File: config.mk
export PLATFORM = ihp-sg13g2
export DESIGN_NAME = seq_match_ctrl
export DESIGN_NICKNAME = d
export VERILOG_FILES = /design/src/rtl/seq_match_ctrl_pkg.sv /design/src/rtl/seq_pattern_det.sv /design/src/rtl/seq_match_ctrl.sv
export SDC_FILE = /design/constraint.sdc
export NUM_CORES = 1
export LEC_CHECK = 0
export BUFFER_PORTS_ARGS = -buffer_cell sg13g2_buf_2
export CAP_MARGIN = 20
export CORE_MARGIN = 24
export CORE_UTILIZATION = 40
export DETAILED_ROUTE_END_ITERATION = 6
export PLACE_DENSITY = 0.61
export SETUP_SLACK_MARGIN = 0.3
export SYNTH_ARGS = -nofsm -noshare
export SYNTH_HDL_FRONTEND = slang
export SYNTH_SLANG_ARGS = --single-unit
File: constraint.sdc
create_clock -name clk -period 0.95 [get_ports clk]
set_input_delay 0.19 -clock clk [delete_from_list [all_inputs] [get_ports clk]]
set_output_delay 0.19 -clock clk [all_outputs]
set_load 0.02 [all_outputs]
File: src/rtl/seq_match_ctrl_pkg.sv
// Shared definitions for the serial pattern-match controller:
// FSM state encoding and the pattern/byte widths.
package seq_match_ctrl_pkg;

   localparam int PAT_W  = 4;
   localparam int BYTE_W = 8;

   typedef enum logic {
      IDLE  = 1'b0,
      SHIFT = 1'b1
   } state_t;

endpackage

File: src/rtl/seq_pattern_det.sv
// Bit-serial pattern detector. It keeps a PAT_W-bit history that spans byte
// boundaries and idle gaps, and raises match one cycle after the shift that completes it.
module seq_pattern_det
   import seq_match_ctrl_pkg::*;
(
   input  logic             clk,
   input  logic             reset,
   input  logic             bit_in,
   input  logic             shift_en,
   input  logic [PAT_W-1:0] pattern,
   output logic             match
);

   logic [PAT_W-1:0] history;
   logic [2:0]       fill;
   logic             cmp_pending;

   // The compare uses the registered history. A pattern change made between
   // the shift and the compare therefore still counts.
   // NOTE: sequential state uses non-blocking assignments only, so every
   // register here samples pre-edge values regardless of statement order.
   always_ff @(posedge clk or posedge reset) begin
      if (reset) begin
         history     <= '0;
         fill        <= '0;
         cmp_pending <= 1'b0;
         match       <= 1'b0;
      end else begin
         match       <= cmp_pending && (fill >= 3'(PAT_W)) && (history == pattern);
         cmp_pending <= shift_en;
         if (shift_en) begin
            history <= {history[PAT_W-2:0], bit_in};
            if (fill != 3'(PAT_W))
               fill <= fill + 3'd1;
         end
      end
   end

endmodule

File: src/rtl/seq_match_ctrl.sv
// Byte-in, bit-serial sequence matcher. It counts occurrences of a 4-bit pattern
// and raises a sticky interrupt when the match count reaches a threshold.
module seq_match_ctrl
   import seq_match_ctrl_pkg::*;
#(
   parameter int CNT_W = 8
) (
   input  logic             clk,
   input  logic             reset,
   input  logic             enable,
   input  logic [3:0]       cfg_pattern,
   input  logic [CNT_W-1:0] cfg_threshold,
   input  logic             in_valid,
   input  logic [7:0]       in_data,
   output logic             in_ready,
   input  logic             irq_clr,
   output logic             busy,
   output logic             match_pulse,
   output logic [CNT_W-1:0] match_count,
   output logic             irq
);

   localparam logic [CNT_W-1:0] CNT_MAX = '1;

   state_t            state, state_nxt;
   logic [BYTE_W-1:0] shreg;
   logic [2:0]        bit_idx;
   logic              last_bit;
   logic              accept;
   logic              inc_d;

   assign last_bit = (state == SHIFT) && (bit_idx == 3'd7);
   assign accept   = in_valid && in_ready;

   always_ff @(posedge clk or posedge reset) begin
      if (reset) state <= IDLE;
      else       state <= state_nxt;
   end

   // NOTE: every combinational output gets a default first, so no path can
   // leave it unassigned and infer a latch.
   always_comb begin
      state_nxt = state;
      case (state)
         IDLE:    if (accept) state_nxt = SHIFT;
         SHIFT:   if (last_bit && !accept) state_nxt = IDLE;
         default: state_nxt = IDLE;
      endcase
   end

   // Ready is also asserted in the last shift cycle, so a new byte loads with no bubble.
   always_comb begin
      in_ready = enable && ((state == IDLE) || last_bit);
      busy     = (state == SHIFT);
   end

   always_ff @(posedge clk or posedge reset) begin
      if (reset) begin
         shreg   <= '0;
         bit_idx <= '0;
      end else if (accept) begin
         shreg   <= in_data;
         bit_idx <= '0;
      end else if (state == SHIFT) begin
         shreg   <= {shreg[BYTE_W-2:0], 1'b0};
         bit_idx <= bit_idx + 3'd1;
      end
   end

   seq_pattern_det u_det (
      .clk      (clk),
      .reset    (reset),
      .bit_in   (shreg[BYTE_W-1]),
      .shift_en (busy),
      .pattern  (cfg_pattern),
      .match    (match_pulse)
   );

   // inc_d marks a cycle in which the count has just changed. The irq compare is
   // made against that new value, so a saturated count never re-fires.
   always_ff @(posedge clk or posedge reset) begin
      if (reset) begin
         match_count <= '0;
         inc_d       <= 1'b0;
         irq         <= 1'b0;
      end else if (irq_clr) begin
         match_count <= '0;
         inc_d       <= 1'b0;
         irq         <= 1'b0;
      end else begin
         inc_d <= 1'b0;
         if (match_pulse && (match_count != CNT_MAX)) begin
            match_count <= match_count + 1'b1;
            inc_d       <= 1'b1;
         end
         if (inc_d && (cfg_threshold != '0) && (match_count == cfg_threshold))
            irq <= 1'b1;
      end
   end

endmodule

==> results of run 1 <==
## registers in the layout, indices dropped and copies added (netlist names)
signal,flops
bit_idx,3
u_det.history,4
u_det.cmp_pending,1
u_det.match,1
shreg,8
u_det.fill,3
match_count,8
irq,1
inc_d,1
busy,1
## metal layers
layer / track usage [%] / wire length (µm) / up-vias
Metal2: 13.6 / 3530 / 596
Metal4: 0 / 110 / 0
Metal5: 0 / 0 / -
Metal3: 6.98 / 2440 / 23
Metal1: - / - / 716
## cell usage after synthesis
master / number / area share [%]
a21o_1: 2 / 0.92
a21oi_1: 9 / 2.9
a21oi_2: 1 / 0.52
a221oi_1: 1 / 0.52
a22oi_1: 1 / 0.39
and2_1: 4 / 1.3
and3_1: 1 / 0.46
and4_1: 1 / 0.52
buf_1: 3 / 0.79
buf_8: 1 / 0.85
dfrbpq_1: 31 / 55
inv_1: 9 / 1.8
mux2_1: 20 / 13
nand2_1: 7 / 1.8
nand2_2: 1 / 0.39
nand2b_1: 1 / 0.33
nand3_1: 4 / 1.3
nand3b_1: 1 / 0.46
nand4_1: 4 / 1.6
nor2_1: 4 / 1.0
nor2_2: 1 / 0.39
nor2b_1: 3 / 0.98
nor3_1: 4 / 1.3
nor4_1: 3 / 1.2
o21ai_1: 4 / 1.3
or3_2: 1 / 0.52
xnor2_1: 6 / 3.1
xor2_1: 10 / 5.2
## area by class of cell
type                    count  area [µm²]  area share (%)
clock buffers              15         174            3.98
inverters                   9        50.8            1.16
multi-input cells          94        1220            27.8
repair buffers             95        1390            31.7
clock inverters             1        5.44           0.124
flip-flops and latches     31        1550            35.3
## worst max-delay path, stage by stage, from the launching register on
cell,delay [ps]
dfrbpq_2,190
nand3_1,130
a21oi_2,130
buf_2,110
nand2_2,60
buf_2,110
mux2_1,130
## repair_timing
action	4_1_cts	5_1_grt
endpoints found under the setup margin	42	42
pin swaps	11	8
resized for setup	57	13
endpoints found under the hold margin	0	0
setup buffers	28	14
gates cloned	0	0
## cell families (layout without fill, tap and decap cells)
family / after synthesis / in the layout / synth area share [%]
mux: 20 / 20 / 13.1
compound gates: 18 / 18 / 6.62
flops: 31 / 31 / 54.9
xor+xnor: 16 / 16 / 8.39
buf+inv: 13 / 120 / 3.41
simple gates: 40 / 40 / 13.6
## worst paths after layout
path / to / slack, ps / cells after the start / start
worst max-delay path: shreg[7]$_DFFE_PP0P_ / -30 / 6 / bit_idx[0]$_DFFE_PP0P_
worst min-delay path: bit_idx[1]$_DFFE_PP0P_ / 140 / 2 / in_valid
worst max register to register: shreg[7]$_DFFE_PP0P_ / -30 / 6 / bit_idx[0]$_DFFE_PP0P_
worst min register to register: u_det.match$_DFF_PP0_ / 290 / 2 / u_det.cmp_pending$_DFF_PP0_
max in group asynchronous: shreg[4]$_DFFE_PP0P_ / 530 / 3 / reset
min in group asynchronous: u_det.history[3]$_DFFE_PP0P_ / 220 / 2 / reset
## stage by stage
step,setup TNS (ps),hold slack (ps)
2_1_floorplan,0,253
3_3_place_gp,0,271
3_5_place_dp,0,273
4_1_cts,-24.0,121
5_1_grt,-938,117
6_report,-186,137
## power groups by stage
| stage | registers (mW) | clock network (mW) | logic, mW |
|---|---|---|---|
| 2_1_floorplan | 2.51 | 0 | 0.775 |
| 3_3_place_gp | 2.52 | 0 | 0.892 |
| 3_5_place_dp | 2.54 | 0 | 0.924 |
| 4_1_cts | 2.51 | 0.770 | 1.36 |
| 5_1_grt | 2.55 | 0.828 | 1.68 |
| 6_report | 2.51 | 0.752 | 1.56 |
==> impl_metrics.ini, run 1 <==
[pwr]
combPwrFrac_pct = 32.3
switching_share_pct = 21.0
total_power_mw = 4.83
clkPwrFrac_pct = 15.6
powerDensity_nw_per_um2 = 1100
p_int_mw = 3.81
p_seq_share_pct = 52.1
peakVddDrop_mv = 9.40
power.leakage_nw = 186
power.switching_mw = 1.01

[sta]
slew_headroom_pct = 93.1
period_minus_slack_ps = 980
maxSlewViolCount = 0
finalSetupViolCount = 10
fmax_ghz = 1.02
final.setup.worst_slack_ps = -29.7
skew_ps = 6.60
tightestPinTransition_ps = 172
fin_crit_sh_pct = 103
grt_setup_unrepaired = yes
drv_fanout = 0
final_hold_viol_count = 0

[place]
place_area_um2 = 3200
gp_congestion = 0.512
placed_cells = 187
dp_hpwl_mm = 4.01
pre_cts_ws_ps = 13.4
io_buffers = 36

[route]
remaining_drc_errors = 0
dr.pass1.iters = 6
dr_total_vias = 1335
antenna_left = 0
routed_wl_mm = 6.08
vias_per_cell = 5.45
drt_iter0_markers = 61
wl_per_cell_um = 24.8

[layout]
diodes = 0
drive_gt1_share_pct = 41.2
syn_to_final_growth_pct = 58.2
fill_cells = 298
layout.nets = 265
stdcell_count = 245
fin_area_um2 = 4380
final_cell_mix = buf_1, buf_2, mux2_1
final_common_cell = buf_1
fin_util_pct = 66.4

[die]
core_um2 = 6590
dieWidth_um = 131
num_rows = 21
dieArea_um2 = 17200
start_util_pct = 42.0
taps = 0
ioPinCount = 37
die_h_um = 131

[global_route]
track_usage_pct = 4.94
grt_start_max_net_pins = 9
antenna_found_initial = 0
grt_overflow_total = 0
grt_pass1_wl_mm = 9.19
grt_pass1_vias = 1373

[cts]
cts_tree = done
insertion_delay_ps = 220
clockBufferDepth = 2
ctsHtreeMaxLevel = 3
clk_pin_slew_worst_paths_ps = 40
cts_root_buf = buf_4
clkSinkCount = 31
cts_buffers = 9
postCtsHoldBufs = 0

[worst_hold_path]
hold_path.class = in2reg

[worst_setup_path]
crit_fanout = 4
crit_type = reg2reg
required_ps = 1050
crit_path_start_kind = register
crit_arrival_ps = 1080
end_kind = register

[synth]
synthesis.nets = 163
ys_seq_area_share_pct = 54.9
syn_avg_cell_area_um2 = 20.1
mappedNetlistArea_um2 = 2770
ys_seq_elements = 31
syn_inst = 138
ys_warn_count = 1
synth.distinct_cells = 28

[outcome]
run_status = complete, but fails checks
violations = setup timing

[flow_run]
drv_cap = 0
(Power assumes the default switching activity.)
==> run 2: changes to the inputs <==
--- a/config.mk
+++ b/config.mk
@@ -7,10 +7,12 @@
 export LEC_CHECK = 0
 export BUFFER_PORTS_ARGS = -buffer_cell sg13g2_buf_2
 export CAP_MARGIN = 20
+export CELL_PAD_IN_SITES_DETAIL_PLACEMENT = 0
+export CELL_PAD_IN_SITES_GLOBAL_PLACEMENT = 2
 export CORE_MARGIN = 24
-export CORE_UTILIZATION = 40
+export CORE_UTILIZATION = 33
 export DETAILED_ROUTE_END_ITERATION = 6
-export PLACE_DENSITY = 0.61
+export PLACE_DENSITY = 0.72
 export SETUP_SLACK_MARGIN = 0.3
 export SYNTH_ARGS = -nofsm -noshare
 export SYNTH_HDL_FRONTEND = slang
==> run 2 against run 1 <==
  * The run still ends with setup timing unresolved
  * Sequential power barely moved
  * Flip-flop and latch count unchanged
  * Sequential share of layout area grew 0.073 points
  * First-iteration DRC count is 11% lower
  * Setup slack got worse by 1.1 ps
  * Power shrank 1.7%
  * Via count decreased by 3.9%
  * Count of clock-buffer cells in the layout down 1
  * Clock power fell by 2%
  * Final area decreased by 0.21%
  * Hold slack got worse by 8.2 ps
  * Critical endpoint is now busy$_DFF_PP0_
  * Largest power group unchanged
==> impl_metrics.ini, run 2 (synthesis gave the netlist of run 1 again) <==
[cts]
clkSinkCount = 31
insertion_delay_ps = 220
cts_buffers = 9
clockBufferDepth = 2
clk_pin_slew_worst_paths_ps = 40
cts_root_buf = buf_4
cts_tree = done
ctsHtreeMaxLevel = 3

[sta]
fin_crit_sh_pct = 103
skew_ps = 4.07
slew_headroom_pct = 93.1
final.setup.worst_slack_ps = -30.8
fmax_ghz = 1.02
final_hold_viol_count = 0
setup_tns_ps = -41.0
tightestPinTransition_ps = 172
drv_fanout = 0
period_minus_slack_ps = 981
maxSlewViolCount = 0
grt_setup_unrepaired = yes
finalSetupViolCount = 3

[die]
taps = 0
core_um2 = 7930
num_rows = 23
start_util_pct = 34.9
dieArea_um2 = 19500
dieWidth_um = 140
die_h_um = 140
ioPinCount = 37

[route]
drt_iter0_markers = 54
dr.pass1.iters = 4
routed_wl_mm = 5.98
wl_per_cell_um = 25.1
vias_per_cell = 5.39
antenna_left = 0
remaining_drc_errors = 0
dr_total_vias = 1283

[layout]
fill_cells = 430
final_common_cell = buf_1
diodes = 0
reg_top3 = match_count: 8 flops, shreg: 8 flops, u_det.history: 4 flops
stdcell_count = 238
final_cell_mix = buf_1, buf_2, mux2_1
syn_to_final_growth_pct = 57.9
layout.nets = 259
fin_util_pct = 55.1
drive_gt1_share_pct = 42.0

[worst_setup_path]
end_kind = register
crit_fanout = 2
crit_arrival_ps = 1090
max_stage_delay_ps = 190
crit_type = reg2reg
path_cells = nand3_1, buf_1, buf_1, buf_1, buf_1, buf_1, buf_1, buf_2, nand2_2, nand2_2
slowest_stage = dfrbpq_2
crit_path_start_kind = register
cpMostUsedCell = buf_1
required_ps = 1060
critical-path-top-delay-family = buffers and inverters
critPathBufInv = 7

[outcome]
violations = setup timing
run_status = complete, but fails checks

[place]
io_buffers = 36
dp_hpwl_mm = 4.11
pre_cts_ws_ps = -4.54
placed_cells = 187
gp_congestion = 0.518

[pwr]
power.switching_mw = 0.994
p_seq_share_pct = 53.1
clkPwrFrac_pct = 15.5
power.leakage_nw = 267
switching_share_pct = 21.0
powerDensity_nw_per_um2 = 1080
combPwrFrac_pct = 31.4
peakVddDrop_mv = 7.22
p_int_mw = 3.75

[global_route]
grt_start_max_net_pins = 9
grt_pass1_wl_mm = 9.27
antenna_found_initial = 0
track_usage_pct = 4.42
grt_pass1_vias = 1429
grt_overflow_total = 0

[worst_hold_path]
hold_path.class = in2reg

[flow_run]
drv_cap = 0
## run 2: timing repair
action	CTS	global route
resized for setup	61	11
setup endpoints to repair	41	41
hold buffers	0	0
pin swaps	15	10
setup buffers	27	9
## run 2: layout make-up
cell class                      count  area, µm²  area share (%)
Timing Repair Buffer               89       1390            31.7
Inverter                            9       50.8            1.16
Multi-Input combinational cell     94       1220            27.8
Clock buffer                       14        167            3.82
Clock inverter                      1       5.44           0.125
Sequential cell                    31       1550            35.4
## run 2: final timing paths
kind,depth (start not counted),endpoint,slack (ps),from
max in group asynchronous,3,u_det.history[1]$_DFFE_PP0P_,470,reset
hold reg to reg,2,u_det.match$_DFF_PP0_,280,u_det.cmp_pending$_DFF_PP0_
setup reg to reg,10,busy$_DFF_PP0_,-30,bit_idx[2]$_DFFE_PP0P_
min in group asynchronous,2,bit_idx[2]$_DFFE_PP0P_,250,reset
hold / removal,2,bit_idx[0]$_DFFE_PP0P_,130,in_valid
setup / recovery,10,busy$_DFF_PP0_,-30,bit_idx[2]$_DFFE_PP0P_
## run 2: per-stage QoR
| step | cell area, µm² | hold WS, ps | power (mW) |
|---|---|---|---|
| after floorplan | 2820 | 253 | 3.28 |
| after global placement | 3220 | 268 | 3.43 |
| after detailed placement | 3220 | 266 | 3.47 |
| after CTS | 4240 | 117 | 4.72 |
| after global routing | 4370 | 122 | 4.97 |
| final | 4370 | 129 | 4.74 |
## run 2: metal layers
layer | routed length [µm] | track usage, % | vias to the layer above
Metal2 | 3390 | 11.4 | 575
Metal4 | 8 | 0 | 0
Metal1 | - | - | 704
Metal3 | 2580 | 6.81 | 4
Metal5 | 0 | 0 | -
## run 2: power by group through the flow
stage / combinational [mW] / clock [mW] / sequential [mW]
after floorplan: 0.775 / 0 / 2.51
after global placement: 0.904 / 0 / 2.53
after detailed placement: 0.928 / 0 / 2.54
after CTS: 1.45 / 0.757 / 2.51
after global routing: 1.61 / 0.816 / 2.55
final: 1.49 / 0.736 / 2.52
==> run 3: changes to the inputs <==
--- a/config.mk
+++ b/config.mk
@@ -12,6 +12,7 @@
 export CORE_MARGIN = 24
 export CORE_UTILIZATION = 33
 export DETAILED_ROUTE_END_ITERATION = 6
+export MAX_ROUTING_LAYER = Metal4
 export PLACE_DENSITY = 0.72
 export SETUP_SLACK_MARGIN = 0.3
 export SYNTH_ARGS = -nofsm -noshare
==> run 3 against run 2 <==
  * The run still ends with setup timing unresolved
  * Via count down 0.47%
  * Flip-flop and latch count unchanged
  * Clock power about the same
  * Maximum frequency about the same
  * Hold slack worse by 2.0 ps
  * Count of clock-buffer cells in the layout unchanged
  * First-iteration DRC count up 17%
  * Core utilization unchanged
  * Clock skew down 0.92 ps
  * Cell count unchanged
==> impl_metrics.ini, run 3 (synthesis gave the netlist of run 1 again) <==
[place]
dp_hpwl_mm = 4.11
placed_cells = 187
gp_congestion = 0.644
pre_cts_ws_ps = -4.54
io_buffers = 36

[worst_hold_path]
hold_path.class = in2reg
hold_start = in_valid

[sta]
fmax_ghz = 1.02
setup_tns_ps = -34.9
grt_setup_unrepaired = yes
maxSlewViolCount = 0
final.setup.worst_slack_ps = -30.6
fin_crit_sh_pct = 103
skew_ps = 3.15
tightestPinTransition_ps = 196
period_minus_slack_ps = 981
final_hold_viol_count = 0
slew_headroom_pct = 92.2
finalSetupViolCount = 2
drv_fanout = 0

[route]
dr_total_vias = 1277
wl_per_cell_um = 25.2
drt_iter0_markers = 63
remaining_drc_errors = 0
routed_wl_mm = 5.99
dr.pass1.iters = 3
antenna_left = 0
vias_per_cell = 5.37

[pwr]
powerDensity_nw_per_um2 = 1090
peakVddDrop_mv = 7.19
combPwrFrac_pct = 31.4
p_int_mw = 3.75
switching_share_pct = 21.0
p_seq_share_pct = 53.0
power.switching_mw = 0.997
power.leakage_nw = 267
clkPwrFrac_pct = 15.5

[global_route]
grt_util_metal2_pct = 11.4
grt_use_metal4_pct = 0
grt_start_max_net_pins = 9
grt_overflow_total = 0
antenna_found_initial = 0
track_usage_pct = 6.14
grt_pass1_wl_mm = 9.33
busiest_layer = Metal2
grt_pass1_vias = 1438
use_metal3_pct = 6.83

[worst_setup_path]
required_ps = 1060
critical-path-top-delay-family = buffers and inverters
critPathBufInv = 7
max_stage_delay_ps = 190
crit_type = reg2reg
crit_start = bit_idx[2]$_DFFE_PP0P_
crit_arrival_ps = 1090
path_cells = nand3_1, buf_1, buf_1, buf_1, buf_1, buf_1, buf_1, buf_2, nand2_2, nand2_2
slowest_stage = dfrbpq_2
end_kind = register
crit_fanout = 2
cpMostUsedCell = buf_1
reg2reg_from = bit_idx[2]$_DFFE_PP0P_
crit_path_start_kind = register

[outcome]
violations = setup timing
run_status = complete, but fails checks

[cts]
cts_root_buf = buf_4
ctsHtreeMaxLevel = 3
cts_tree = done
clk_pin_slew_worst_paths_ps = 40
insertion_delay_ps = 220
clkSinkCount = 31
clockBufferDepth = 2
cts_buffers = 9

[layout]
diodes = 0
seq_area_um2 = 1550
final_cell_mix = buf_1, buf_2, mux2_1
stdcell_count = 238
multi_input_area_um2 = 1220
drive_gt1_share_pct = 42.0
fill_cells = 430
reg_top3 = match_count: 8 flops, shreg: 8 flops, u_det.history: 4 flops
layout.nets = 259
syn_to_final_growth_pct = 57.9
final_common_cell = buf_1

[die]
die_h_um = 140
ioPinCount = 37
dieWidth_um = 140
num_rows = 23
core_um2 = 7930
taps = 0
dieArea_um2 = 19500
start_util_pct = 34.9

[flow_run]
drv_cap = 0
## run 3: timing repair
item                                    in CTS  in global routing
setup buffers                               27                  9
gates cloned                                 0                  0
pin swaps                                   15                 10
endpoints found under the setup margin      41                 41
gates resized for setup                     61                 11
hold buffers                                 0                  0
## run 3: per-layer routing
layer,part of all wire [%],vias to the layer above,wire length (µm)
Metal1,-,703,-
Metal3,43,0,2590
Metal2,57,574,3400
Metal4,0,0,0
Metal5,0,-,0
## run 3: worst paths after layout
path | to | cells past startpoint | slack (ps)
min | bit_idx[0]$_DFFE_PP0P_ | 2 | 130
min reg2reg | u_det.match$_DFF_PP0_ | 2 | 280
min in group asynchronous | bit_idx[2]$_DFFE_PP0P_ | 2 | 250
max in group asynchronous | u_det.history[1]$_DFFE_PP0P_ | 3 | 470
max | busy$_DFF_PP0_ | 10 | -30
max reg2reg | busy$_DFF_PP0_ | 10 | -30
## run 3: area by class of cell
class / instances / share of cell area [%]
clock buffers: 14 / 3.82
inverters: 9 / 1.16
flip-flops and latches: 31 / 35.4
clock inverters: 1 / 0.125
repair buffers: 89 / 31.7
multi-input cells: 94 / 27.8
## run 3: worst reg2reg max path, delay by kind of cell, from the launching register on
family / cells / stage delay (ps)
flops: 1 / 190
simple gates: 3 / 190
buf+inv: 7 / 480
## run 3: metrics by stage
step	power, mW	hold slack (ps)	utilization (%)	area (µm²)
after floorplan	3.28	253	-	2820
after global placement	3.43	268	40.6	3220
after detailed placement	3.47	266	40.6	3220
after CTS	4.72	117	53.4	4240
after global routing	4.97	122	55.1	4370
final	4.75	127	55.1	4370
## run 3: power by group through the flow
| stage | Sequential, mW | Combinational [mW] | Clock, mW |
|---|---|---|---|
| 6_report | 2.52 | 1.49 | 0.738 |
| 5_1_grt | 2.55 | 1.61 | 0.816 |
| 4_1_cts | 2.51 | 1.45 | 0.757 |
| 3_5_place_dp | 2.54 | 0.928 | 0 |
| 3_3_place_gp | 2.53 | 0.904 | 0 |
| 2_1_floorplan | 2.51 | 0.775 | 0 |
